===== src/rtl/fetch_pkg.sv =====
// Shared types and constants for the instruction-fetch controller.
package fetch_pkg;

  // Fetch sequencer states.
  typedef enum logic [2:0] {
    IDLE = 3'd0,
    REQ  = 3'd1,
    WAIT = 3'd2,
    HOLD = 3'd3,
    KILL = 3'd4
  } fetch_state_e;

  // Canonical RISC-V NOP (addi x0, x0, 0).
  localparam logic [31:0] NOP = 32'h0000_0013;

endpackage


===== src/rtl/fetch_outbuf.sv =====
// Output register to decode plus a 1-entry hold buffer that catches a
// response arriving while decode is stalled on a full output register.
module fetch_outbuf
  import fetch_pkg::*;
#(
  parameter int WIDTH = 32
) (
  input  logic             clk_i,
  input  logic             rst_ni,
  input  logic             flush_i,
  input  logic             push_i,
  input  logic [WIDTH-1:0] push_instr_i,
  input  logic [WIDTH-1:0] push_pc_i,
  input  logic             dec_stall_i,
  output logic             out_free_o,
  output logic             valid_o,
  output logic [WIDTH-1:0] instr_o,
  output logic [WIDTH-1:0] pc_o
);

  logic             valid_q, valid_d;
  logic [WIDTH-1:0] instr_q, instr_d;
  logic [WIDTH-1:0] pc_q, pc_d;
  logic             hold_valid_q, hold_valid_d;
  logic [WIDTH-1:0] hold_instr_q, hold_instr_d;
  logic [WIDTH-1:0] hold_pc_q, hold_pc_d;

  // The output slot can take new data when empty or being consumed now.
  assign out_free_o = !valid_q || !dec_stall_i;
  assign valid_o    = valid_q;
  assign instr_o    = instr_q;
  assign pc_o       = pc_q;

  // Next-state: flush wins, then drain hold buffer, then accept a push.
  always_comb begin
    valid_d      = valid_q;
    instr_d      = instr_q;
    pc_d         = pc_q;
    hold_valid_d = hold_valid_q;
    hold_instr_d = hold_instr_q;
    hold_pc_d    = hold_pc_q;
    if (flush_i) begin
      valid_d      = 1'b0;
      hold_valid_d = 1'b0;
    end else if (out_free_o) begin
      if (hold_valid_q) begin
        valid_d      = 1'b1;
        instr_d      = hold_instr_q;
        pc_d         = hold_pc_q;
        hold_valid_d = 1'b0;
      end else if (push_i) begin
        valid_d = 1'b1;
        instr_d = push_instr_i;
        pc_d    = push_pc_i;
      end else begin
        valid_d = 1'b0;
      end
    end else if (push_i) begin
      hold_valid_d = 1'b1;
      hold_instr_d = push_instr_i;
      hold_pc_d    = push_pc_i;
    end
  end

  // Register update with asynchronous active-low reset.
  always_ff @(posedge clk_i or negedge rst_ni) begin
    if (!rst_ni) begin
      valid_q      <= 1'b0;
      instr_q      <= '0;
      pc_q         <= '0;
      hold_valid_q <= 1'b0;
      hold_instr_q <= '0;
      hold_pc_q    <= '0;
    end else begin
      valid_q      <= valid_d;
      instr_q      <= instr_d;
      pc_q         <= pc_d;
      hold_valid_q <= hold_valid_d;
      hold_instr_q <= hold_instr_d;
      hold_pc_q    <= hold_pc_d;
    end
  end

endmodule


===== src/rtl/fetch_ctrl.sv =====
// Instruction-fetch sequencer: single-outstanding req/gnt/rvalid handshake,
// PC register control, and branch redirects including in-flight kills.
module fetch_ctrl
  import fetch_pkg::*;
#(
  parameter int WIDTH = 32
) (
  input  logic             clk_in,
  input  logic             rst_in,
  input  logic [WIDTH-1:0] pc_current_in,
  output logic             stall_out,
  output logic             pc_src_out,
  output logic [WIDTH-1:0] pc_branch_out,
  input  logic             redirect_in,
  input  logic [WIDTH-1:0] redirect_pc_in,
  output logic             imem_req_out,
  output logic [WIDTH-1:0] imem_addr_out,
  input  logic             imem_gnt_in,
  input  logic             imem_rvalid_in,
  input  logic [WIDTH-1:0] imem_rdata_in,
  output logic             if_valid_out,
  output logic [WIDTH-1:0] if_instr_out,
  output logic [WIDTH-1:0] if_pc_out,
  input  logic             dec_stall_in
);

  fetch_state_e     state_q, state_d;
  logic [WIDTH-1:0] pend_q, pend_d;
  logic             out_free;
  logic             push;
  logic             flush;

  // The PC register is held while a fetch is outstanding, so the current PC
  // is both the request address and the PC of the returning instruction.
  assign imem_req_out  = (state_q == REQ);
  assign imem_addr_out = pc_current_in;
  assign pc_branch_out = redirect_in ? redirect_pc_in : pend_q;

  // Any redirect squashes younger instructions waiting for decode.
  assign flush = redirect_in;

  // FSM next-state and PC-control decode.
  always_comb begin
    state_d    = state_q;
    pend_d     = pend_q;
    stall_out  = 1'b1;
    pc_src_out = 1'b0;
    push       = 1'b0;
    case (state_q)
      IDLE: begin
        state_d = REQ;
        if (redirect_in) begin
          stall_out  = 1'b0;
          pc_src_out = 1'b1;
        end
      end
      REQ: begin
        if (imem_gnt_in) begin
          if (redirect_in) begin
            pend_d  = redirect_pc_in;
            state_d = KILL;
          end else begin
            state_d = WAIT;
          end
        end else if (redirect_in) begin
          stall_out  = 1'b0;
          pc_src_out = 1'b1;
        end
      end
      WAIT: begin
        if (redirect_in && imem_rvalid_in) begin
          stall_out  = 1'b0;
          pc_src_out = 1'b1;
          state_d    = REQ;
        end else if (redirect_in) begin
          pend_d  = redirect_pc_in;
          state_d = KILL;
        end else if (imem_rvalid_in) begin
          push = 1'b1;
          if (out_free) begin
            stall_out = 1'b0;
            state_d   = REQ;
          end else begin
            state_d = HOLD;
          end
        end
      end
      HOLD: begin
        if (redirect_in) begin
          stall_out  = 1'b0;
          pc_src_out = 1'b1;
          state_d    = REQ;
        end else if (out_free) begin
          stall_out = 1'b0;
          state_d   = REQ;
        end
      end
      KILL: begin
        if (redirect_in) begin
          pend_d = redirect_pc_in;
        end
        if (imem_rvalid_in) begin
          stall_out  = 1'b0;
          pc_src_out = 1'b1;
          state_d    = REQ;
        end
      end
      default: state_d = IDLE;
    endcase
  end

  // State and pending-redirect registers.
  always_ff @(posedge clk_in or negedge rst_in) begin
    if (!rst_in) begin
      state_q <= IDLE;
      pend_q  <= '0;
    end else begin
      state_q <= state_d;
      pend_q  <= pend_d;
    end
  end

  fetch_outbuf #(
    .WIDTH(WIDTH)
  ) u_outbuf (
    .clk_i       (clk_in),
    .rst_ni      (rst_in),
    .flush_i     (flush),
    .push_i      (push),
    .push_instr_i(imem_rdata_in),
    .push_pc_i   (pc_current_in),
    .dec_stall_i (dec_stall_in),
    .out_free_o  (out_free),
    .valid_o     (if_valid_out),
    .instr_o     (if_instr_out),
    .pc_o        (if_pc_out)
  );

endmodule


===== config.mk =====
export PLATFORM = ihp-sg13g2
export DESIGN_NAME = fetch_ctrl
export DESIGN_NICKNAME = d
export VERILOG_FILES = /design/src/rtl/fetch_pkg.sv /design/src/rtl/fetch_outbuf.sv /design/src/rtl/fetch_ctrl.sv
export SDC_FILE = /design/constraint.sdc
export NUM_CORES = 1
export LEC_CHECK = 0
export ABC_AREA = 1
export BUFFER_PORTS_ARGS = -buffer_cell sg13g2_buf_2
export CAP_MARGIN = 20
export CORE_AREA = 17 17 206 209
export DETAILED_ROUTE_END_ITERATION = 16
export DIE_AREA = 0 0 223 226
export PLACE_DENSITY = 0.75
export SYNTH_ARGS = -nofsm -noshare
export SYNTH_HDL_FRONTEND = slang
export SYNTH_HIERARCHICAL = 1
export SYNTH_SLANG_ARGS = --single-unit

===== constraint.sdc =====
create_clock -name clk_in -period 1.45 [get_ports clk_in]
set_input_delay 0.0725 -clock clk_in [delete_from_list [all_inputs] [get_ports clk_in]]
set_output_delay 0.0725 -clock clk_in [all_outputs]
set_load 0.005 [all_outputs]

===== ihp-sg13g2_excerpts/config.mk =====
# From ihp-sg13g2/config.mk (excerpt)
# The design's config.mk overrides what is set with ?=.
export DONT_USE_CELLS += \
sg13g2_lgcp_1 \
sg13g2_sighold \
sg13g2_slgcp_1 \
sg13g2_dfrbp_2
export MIN_ROUTING_LAYER    ?= Metal2
export MAX_ROUTING_LAYER    ?= Metal5

===== ihp-sg13g2_excerpts/tech.lef =====
# From ihp-sg13g2/lef/sg13g2_tech.lef (excerpt)
LAYER Metal1
  TYPE ROUTING ;
  DIRECTION HORIZONTAL ;
  PITCH 0.42 ;
  WIDTH 0.16 ;
END Metal1
LAYER Metal2
  TYPE ROUTING ;
  DIRECTION VERTICAL ;
  PITCH 0.48 ;
  WIDTH 0.20 ;
END Metal2
LAYER Metal3
  TYPE ROUTING ;
  DIRECTION HORIZONTAL ;
  PITCH 0.42 ;
  WIDTH 0.20 ;
END Metal3
LAYER Metal4
  TYPE ROUTING ;
  DIRECTION VERTICAL ;
  PITCH 0.48 ;
  WIDTH 0.20 ;
END Metal4
LAYER Metal5
  TYPE ROUTING ;
  DIRECTION HORIZONTAL ;
  PITCH 0.42 ;
  WIDTH 0.20 ;
END Metal5
# From ihp-sg13g2/lef/sg13g2_stdcell.lef (excerpt)
SITE CoreSite
  CLASS CORE ;
  SIZE 0.48 BY 3.78 ;
END CoreSite

===== ihp-sg13g2_excerpts/setRC.tcl =====
# From ihp-sg13g2/setRC.tcl (excerpt)
# kohm/um and pF/um, for estimates until the routed wires are extracted.
set_layer_rc -layer Metal2 -resistance 2.53519E-03 -capacitance 1.69121E-04
set_layer_rc -layer Metal3 -resistance 1.54329E-03 -capacitance 1.82832E-04
set_layer_rc -layer Metal4 -resistance 6.31424E-04 -capacitance 1.66454E-04
set_layer_rc -layer Metal5 -resistance 6.84051E-04 -capacitance 8.57431E-05
set_wire_rc -signal -resistance 2.07259E-03 -capacitance 1.73072E-04
set_wire_rc -clock -resistance 2.48603E-03 -capacitance 1.44812E-04

===== ihp-sg13g2_excerpts/cells.lib =====
/* Excerpt of the cell library that the flow read, with its values unchanged. Cells: for some kinds
   of gate, the type with the most total area after synthesis. Some cells of the worst setup path
   after layout are included. Delay tables are given for some arcs of that path, cut to the rows and
   columns near its slews and loads. Everything else is left out. */
/* ihp-sg13g2/lib/sg13g2_stdcell_typ_1p20V_25C.lib */
library (sg13g2_stdcell_typ_1p20V_25C) {
  delay_model : table_lookup;
  capacitive_load_unit (1,pf);
  leakage_power_unit : "1pW";
  time_unit : "1ns";
  voltage_unit : "1V";
  nom_temperature : 25;
  nom_voltage : 1.2;
  operating_conditions (sg13g2_stdcell_typ_1p20V_25C) {
    process : 1;
    temperature : 25;
    voltage : 1.2;
  }
  lu_table_template (TIMING_DELAY_7x7ds1) {
    variable_1 : input_net_transition;
    variable_2 : total_output_net_capacitance;
  }
  cell (sg13g2_buf_8) {
    area : 23.5872;
    cell_leakage_power : 692.69;
    pin (X) {
      direction : "output";
      function : "A";
      timing () {
        related_pin : "A";
        timing_sense : positive_unate;
        timing_type : combinational;
        cell_rise (TIMING_DELAY_7x7ds1) {
          index_1 ("0.0186, 0.0966, 0.174");
          index_2 ("0.001, 0.1872, 0.312");
          values ( \
            "0.0558704, 0.128711, 0.172578", \
            "0.0936785, 0.167695, 0.211413", \
            "0.118276, 0.194256, 0.23788" \
          );
        }
      }
    }
    pin (A) {
      direction : "input";
      capacitance : 0.00856578;
      rise_capacitance : 0.00870885;
      fall_capacitance : 0.00842272;
    }
  }
  cell (sg13g2_dfrbpq_1) {
    area : 48.9888;
    cell_leakage_power : 510.516;
    pin (Q) {
      direction : "output";
      function : "IQ";
    }
    pin (CLK) {
      direction : "input";
      capacitance : 0.00276968;
      rise_capacitance : 0.00296935;
      fall_capacitance : 0.00253673;
    }
    pin (D) {
      direction : "input";
      capacitance : 0.00141962;
      rise_capacitance : 0.00140953;
      fall_capacitance : 0.00142972;
    }
    pin (RESET_B) {
      direction : "input";
      capacitance : 0.00508666;
      rise_capacitance : 0.00509659;
      fall_capacitance : 0.00507838;
    }
    ff (IQ,IQN) {
      clear : "RESET_B'";
      clocked_on : "CLK";
      next_state : "D";
    }
  }
  cell (sg13g2_dfrbpq_2) {
    area : 50.8032;
    pin (Q) {
      direction : "output";
      function : "IQ";
      timing () {
        related_pin : "CLK";
        timing_sense : non_unate;
        timing_type : rising_edge;
        cell_rise (TIMING_DELAY_7x7ds1) {
          index_1 ("0.0186, 0.0966, 0.174");
          index_2 ("0.001, 0.0468");
          values ( \
            "0.167479, 0.239245", \
            "0.205028, 0.276785", \
            "0.230715, 0.302456" \
          );
        }
      }
    }
    pin (CLK) {
      direction : "input";
      capacitance : 0.00277906;
      rise_capacitance : 0.00297907;
      fall_capacitance : 0.00254571;
    }
    pin (D) {
      direction : "input";
      capacitance : 0.00142328;
      rise_capacitance : 0.00141333;
      fall_capacitance : 0.00143324;
    }
    pin (RESET_B) {
      direction : "input";
      capacitance : 0.00513072;
      rise_capacitance : 0.00514108;
      fall_capacitance : 0.00512209;
    }
    ff (IQ,IQN) {
      clear : "RESET_B'";
      clocked_on : "CLK";
      next_state : "D";
    }
  }
  cell (sg13g2_inv_2) {
    area : 7.2576;
    pin (Y) {
      direction : "output";
      function : "!(A)";
      timing () {
        related_pin : "A";
        timing_sense : negative_unate;
        timing_type : combinational;
        cell_fall (TIMING_DELAY_7x7ds1) {
          index_1 ("0.0966, 0.174, 0.3294");
          index_2 ("0.001, 0.0468, 0.078");
          values ( \
            "0.0342181, 0.117249, 0.15504", \
            "0.0429622, 0.15119, 0.195612", \
            "0.0539328, 0.201876, 0.259013" \
          );
        }
      }
    }
    pin (A) {
      direction : "input";
      capacitance : 0.00567488;
      rise_capacitance : 0.0057764;
      fall_capacitance : 0.00557335;
    }
  }
  cell (sg13g2_mux2_1) {
    area : 18.144;
    cell_leakage_power : 246.339;
    pin (X) {
      direction : "output";
      function : "(!S*A0)+(S*A1)";
    }
    pin (A0) {
      direction : "input";
      capacitance : 0.00278055;
      rise_capacitance : 0.00282301;
      fall_capacitance : 0.00273808;
    }
    pin (A1) {
      direction : "input";
      capacitance : 0.00288461;
      rise_capacitance : 0.0029269;
      fall_capacitance : 0.00284232;
    }
    pin (S) {
      direction : "input";
      capacitance : 0.00505031;
      rise_capacitance : 0.00509659;
      fall_capacitance : 0.00500403;
    }
  }
  cell (sg13g2_nand2_1) {
    area : 7.2576;
    cell_leakage_power : 81.2456;
    pin (Y) {
      direction : "output";
      function : "!(A*B)";
      timing () {
        related_pin : "A";
        timing_sense : negative_unate;
        timing_type : combinational;
        cell_fall (TIMING_DELAY_7x7ds1) {
          index_1 ("0.0186, 0.0966");
          index_2 ("0.001, 0.0234, 0.039");
          values ( \
            "0.0301493, 0.124142, 0.187883", \
            "0.0529312, 0.165599, 0.230177" \
          );
        }
      }
    }
    pin (A) {
      direction : "input";
      capacitance : 0.00288593;
      rise_capacitance : 0.00292764;
      fall_capacitance : 0.00284422;
    }
    pin (B) {
      direction : "input";
      capacitance : 0.00297812;
      rise_capacitance : 0.00309603;
      fall_capacitance : 0.0028602;
    }
  }
  cell (sg13g2_nor2b_2) {
    area : 12.7008;
    pin (Y) {
      direction : "output";
      function : "!(A+!B_N)";
      timing () {
        related_pin : "B_N";
        timing_sense : positive_unate;
        timing_type : combinational;
        cell_rise (TIMING_DELAY_7x7ds1) {
          index_1 ("0.0186, 0.0966");
          index_2 ("0.001, 0.0468, 0.078");
          values ( \
            "0.0785573, 0.213982, 0.30378", \
            "0.116584, 0.252127, 0.34221" \
          );
        }
      }
    }
    pin (A) {
      direction : "input";
      capacitance : 0.00567165;
      rise_capacitance : 0.00582798;
      fall_capacitance : 0.00551533;
    }
    pin (B_N) {
      direction : "input";
      capacitance : 0.00268047;
      rise_capacitance : 0.00272502;
      fall_capacitance : 0.00263592;
    }
  }
  cell (sg13g2_nor3_2) {
    area : 16.3296;
    pin (Y) {
      direction : "output";
      function : "!(A+B+C)";
      timing () {
        related_pin : "C";
        timing_sense : negative_unate;
        timing_type : combinational;
        cell_rise (TIMING_DELAY_7x7ds1) {
          index_1 ("0.0186, 0.0966");
          index_2 ("0.001, 0.0468");
          values ( \
            "0.0462979, 0.253526", \
            "0.0695274, 0.282839" \
          );
        }
      }
    }
    pin (A) {
      direction : "input";
      capacitance : 0.00575969;
      rise_capacitance : 0.00569391;
      fall_capacitance : 0.00582547;
    }
    pin (B) {
      direction : "input";
      capacitance : 0.0057518;
      rise_capacitance : 0.00575015;
      fall_capacitance : 0.00575344;
    }
    pin (C) {
      direction : "input";
      capacitance : 0.00557185;
      rise_capacitance : 0.00574315;
      fall_capacitance : 0.00540054;
    }
  }
}

The excerpt's cells in the synthesized netlist
Instances and area: dfrbpq_1 (count 165, area 8083.2 um2); nand2_1 (count 534, area 3875.6 um2); buf_8 (count 32, area 754.8 um2); mux2_1 (count 32, area 580.6 um2); nor3_2 (count 2, area 32.7 um2); nor2b_2 (count 2, area 25.4 um2); inv_2 (count 3, area 21.8 um2); types not in the excerpt (13) (count 266, area 2483.9 um2); total (count 1036, area 15857.9 um2).

Worst setup path after layout, arc by arc
With extracted wires. A load is pins plus wire; the timer also models wire resistance, so a delay can differ from the table's value at that load.

Kind: register to register. Clock arrival at the launching flip-flop: 0.3603 ns.

Arc by arc: dfrbpq_2 (timing arc CLK->Q, transitions rise->rise, input wire delay 0.0000 ns, input transition 0.0276 ns, output load 0.0292 pF, arc delay 0.2160 ns, output arrival 0.5763 ns); inv_4 (timing arc A->Y, transitions rise->fall, input wire delay 0.0002 ns, input transition 0.0703 ns, output load 0.0129 pF, arc delay 0.0364 ns, output arrival 0.6128 ns); nor3_2 (timing arc C->Y, transitions fall->rise, input wire delay 0.0001 ns, input transition 0.0240 ns, output load 0.0111 pF, arc delay 0.0937 ns, output arrival 0.7067 ns); inv_2 (timing arc A->Y, transitions rise->fall, input wire delay 0.0001 ns, input transition 0.1049 ns, output load 0.0111 pF, arc delay 0.0540 ns, output arrival 0.7608 ns); nor3_2 (timing arc C->Y, transitions fall->rise, input wire delay 0.0001 ns, input transition 0.0364 ns, output load 0.0161 pF, arc delay 0.1202 ns, output arrival 0.8810 ns); buf_2 (timing arc A->X, transitions rise->rise, input wire delay 0.0004 ns, input transition 0.1348 ns, output load 0.0105 pF, arc delay 0.1204 ns, output arrival 1.0019 ns); nor2b_2 (timing arc B_N->Y, transitions rise->rise, input wire delay 0.0001 ns, input transition 0.0370 ns, output load 0.0286 pF, arc delay 0.1691 ns, output arrival 1.1711 ns); buf_8 (timing arc A->X, transitions rise->rise, input wire delay 0.0003 ns, input transition 0.1453 ns, output load 0.0442 pF, arc delay 0.1261 ns, output arrival 1.2974 ns); buf_4 (timing arc A->X, transitions rise->rise, input wire delay 0.0017 ns, input transition 0.0393 ns, output load 0.0565 pF, arc delay 0.1269 ns, output arrival 1.4260 ns); buf_8 (timing arc A->X, transitions rise->rise, input wire delay 0.0005 ns, input transition 0.0711 ns, output load 0.0372 pF, arc delay 0.0954 ns, output arrival 1.5219 ns); nand2_1 (timing arc A->Y, transitions rise->fall, input wire delay 0.0008 ns, input transition 0.0330 ns, output load 0.0055 pF, arc delay 0.0538 ns, output arrival 1.5764 ns); nand2_1 (timing arc A->Y, transitions fall->rise, input wire delay 0.0001 ns, input transition 0.0440 ns, output load 0.0064 pF, arc delay 0.0468 ns, output arrival 1.6234 ns).

Arrival: 1.6234 ns. Data required time: 1.7028 ns. Path slack: 0.0794 ns.

==> summary.txt <==
Status
  – Status: finished with violations
  – Violated checks: max-fanout violations

Timing
  – Remaining max-slew budget at the tightest pin: 0.901
  – Setup ws final: slightly below 80 ps
  – Worst slew pin tran: ~250 ps
  – Worst setup skew after layout: around 18 ps
  – RSZ-0062 raised after global routing: no
  – Count of final setup violators: 0
  – Min Tclk post-route: 1370 ps
  – Number of max-fanout violations in the final report: 1
  – Max Freq: between 700 and 800 MHz
  – Final clock period utilization by the worst path: 0.945
  – Final hold viol count: 0
  – Pins over their slew limit: 0

Floorplan
  – Num tapcells: 0
  – Die span in x: about 220 um
  – Total Die Area: 50,400 um^2
  – Die height: between 200 and 250 um
  – Initial standard-cell utilization of the core: 0.445
  – Top-Level Pins: between 200 and 250
  – Core area: 35,700 um^2
  – Std-Cell Rows: 50

Global routing
  – GRT Util Overall: 0.0933
  – Pin count of the biggest net entering global routing: 17
  – Global-route wire length before repair: about 55,000 um
  – GRT overflow: 0
  – Initial antenna violation count: 0
  – Number of global-route vias before repair: roughly 8,000

Logic synthesis
  – Synthesized instance count: roughly 1,000
  – Dominant combinational cell family by area after synthesis: simple AND/OR/NAND/NOR gates
  – Share of the yosys chip area belonging to registers: 0.510
  – Number of flip-flops and latches in the synthesized netlist: roughly 170
  – Xor/xnor cell area share of the yosys netlist: 0
  – Average cell area after synthesis: roughly 15 um^2
  – Mapped Area: 15,900 um^2
  – Syn. warnings: 4
  – Post-Synthesis Net Count: around 1,100
  – Simple-Gate Fraction of Synth Area: 0.364
  – Mux share of post-synthesis cell area: 0.0366
  – Netlist cell types: 20
  – Share of the synthesized area in compound gates (AO/OA/AOI/OAI): 0.00229

Drt
  – Total via count in the routed design: between 7,000 and 8,000
  – Detailed-routing wirelength on Metal2: 20,200 um
  – Total wire length after detailed routing: 35,700 um
  – Routed length per placed instance: 24.7 um
  – DRC marker count from the first detailed-route iteration: around 440
  – Vias per cell: about 5.5
  – Number of remaining DRC errors: 0
  – Wire length on Metal3: roughly 15,000 um
  – Number of detailed-routing iterations run before antenna repair: 4
  – Metal4 Wirelength: roughly 900 um
  – Detail Route Antenna Nets: 0

CTS
  – Sink Count: between 150 and 200
  – Clock buffer depth: 3
  – Clock tree from TritonCTS: built
  – Num CTS Buffers: about 50
  – Clock root cell: buf_8
  – Number of levels in the clock H-tree: 5
  – Clock-pin slew reported for the worst setup and hold paths after clock tree synthesis: roughly 30 ps
  – Skew-Pair Late Insertion Delay: approximately 380 ps

Worst setup path
  – Required time of the critical path: approximately 1700 ps
  – Reg-to-Reg Start: state_q[1]$_DFFE_PN0P_
  – Arrival time at the worst endpoint: roughly 1600 ps
  – Startpoint type of the worst setup path: flip-flop
  – Reg-to-reg endpoint: u_outbuf/hold_pc_q[13]$_DFFE_PN0P_
  – Register-to-Register Setup Slack: between 70 and 80 ps
  – Cell count of the worst reg-to-reg path: 11
  – Kind of end point of the critical path: flip-flop
  – Highest fanout seen on the critical path: 8
  – Critical path start-end classification: flip-flop to flip-flop

Min path
  – Worst hold stages: 4
  – Type of the worst min-delay path: input port to flip-flop
  – Start point of the worst hold path: redirect_pc_in[25]
  – End of the worst hold path: pend_q[25]$_DFFE_PN0P_

Run
  – Max-capacitance violation count: 0

Final layout
  – Final non-filler cell area: between 20,000 and 25,000 um^2
  – Layout-stage area growth over the synthesis result: 30.9%
  – Share of layout cells above drive strength 1: 0.278
  – Nets: approximately 1,500
  – Ant diodes: 0

Placed design
  – Dpl ws: -403 ps
  – Placed wire-length estimate: 26,800 um
  – Placement Cell Area: ~18,000 um^2
  – Routability congestion estimate: 0.530
  – Total of buffers placed on input and output ports: approximately 230

Power and ir drop
  – Final total power: about 16 mW
  – Power density over the cells: between 700 and 800 nW/um^2
  – Worst vdd ir: 0.0110 V
  – Leakage power: 1090 nW
## layer usage
| metal | vias up | part of all wire | global-route usage |
|---|---|---|---|
| Metal1 | 4169 | - | - |
| Metal5 | - | 0 | 0 |
| Metal4 | 0 | 0.025 | 0.000683 |
| Metal2 | 3629 | 0.57 | 0.245 |
| Metal3 | 133 | 0.41 | 0.138 |
## cell families after synthesis
kind of cell,Yosys count
compound gates,4
buf+inv,106
flops,165
mux,32
simple gates,729
## critical path: stages (launching register included)
cell and delay, ps:
dfrbpq_2 220, inv_4 40, nor3_2 90, inv_2 50
nor3_2 120, buf_2 120, nor2b_2 170, buf_8 130
buf_4 130, buf_8 100, nand2_1 50, nand2_1 50
## power breakdown
part / internal [mW] / total [mW] / switching [mW]
combinational: 1.73 / 3.45 / 1.73
sequential: 7.73 / 8.18 / 0.446
clock: 3.28 / 4.80 / 1.52
## placed cells by master, fill, tap and decap left out, types with 3 or more instances in the layout
cell type      netlist  layout
buf_1               37     107
buf_16               0      16
buf_2               19     250
buf_4                9      11
buf_8               32      43
dfrbpq_1           165     163
dlygate4sd3_1        0      75
inv_1                4       9
inv_2                3       3
mux2_1              32      32
nand2_1            534     531
nand2_2             64      67
nand3_1            110     110
nor2_1              11      10
nor2_2               2       3
nor3_2               2       3
## Yosys cell counts, drive strengths merged
| cell type | instances | area [um^2] |
|---|---|---|
| nor2b | 3 | 34.5 |
| dfrbpq | 165 | 8080 |
| nand2 | 598 | 4570 |
| inv | 9 | 65.3 |
| nand3 | 110 | 998 |
| nor3 | 5 | 59.9 |
| mux2 | 32 | 581 |
| buf | 97 | 1330 |
| a21oi | 2 | 18.1 |
| o21ai | 2 | 18.1 |
| nor2 | 13 | 102 |
## worst max-delay path by stage
stage	start	endpoint	slack (ps)	cells past startpoint
after floorplan	state_q[1]$_DFFE_PN0P_	u_outbuf/instr_o[0]$_DFFE_PN0P_	220	11
after global placement	state_q[1]$_DFFE_PN0P_	u_outbuf/pc_o[30]$_DFFE_PN0P_	10	11
after detailed placement	state_q[1]$_DFFE_PN0P_	u_outbuf/hold_pc_q[13]$_DFFE_PN0P_	-400	12
after CTS	state_q[1]$_DFFE_PN0P_	pc_src_out	20	7
after global routing	state_q[1]$_DFFE_PN0P_	u_outbuf/instr_o[17]$_DFFE_PN0P_	6	11
final	state_q[1]$_DFFE_PN0P_	u_outbuf/hold_pc_q[13]$_DFFE_PN0P_	80	11
## timing repair
item | CTS | global route
resized for setup | 3 | 13
endpoints found under the hold margin | 138 | 0
setup buffers | 0 | 2
endpoints found under the setup margin | 60 | 73
hold buffers | 75 | 0
## registers in the layout, indices dropped and copies added, names as in the netlist
name,flops
u_outbuf/pc_o,32
state_q,3
u_outbuf/hold_instr_q,32
u_outbuf/valid_o,1
pend_q,32
u_outbuf/hold_pc_q,32
u_outbuf/hold_valid_q,1
u_outbuf/instr_o,32
## metrics by stage
stage                util  setup TNS (ps)  std cells  hold slack [ps]
floorplan               -               0       1036              131
global placement    0.502               0       1312              244
detailed placement  0.503          -10880       1316              248
CTS                 0.581               0       1444            0.126
global route        0.582               0       1446             10.3
finish              0.582               0       1446             17.4
## layout make-up
cell class | count | area (um^2)
flip-flops and latches | 165 | 8090
repair buffers | 453 | 4660
fillers | 1878 | 14900
clock inverters | 5 | 27.2
multi-input cells | 765 | 6400
inverters | 9 | 65.3
clock buffers | 49 | 1500
No activity file was read; power rests on OpenSTA's default activity.
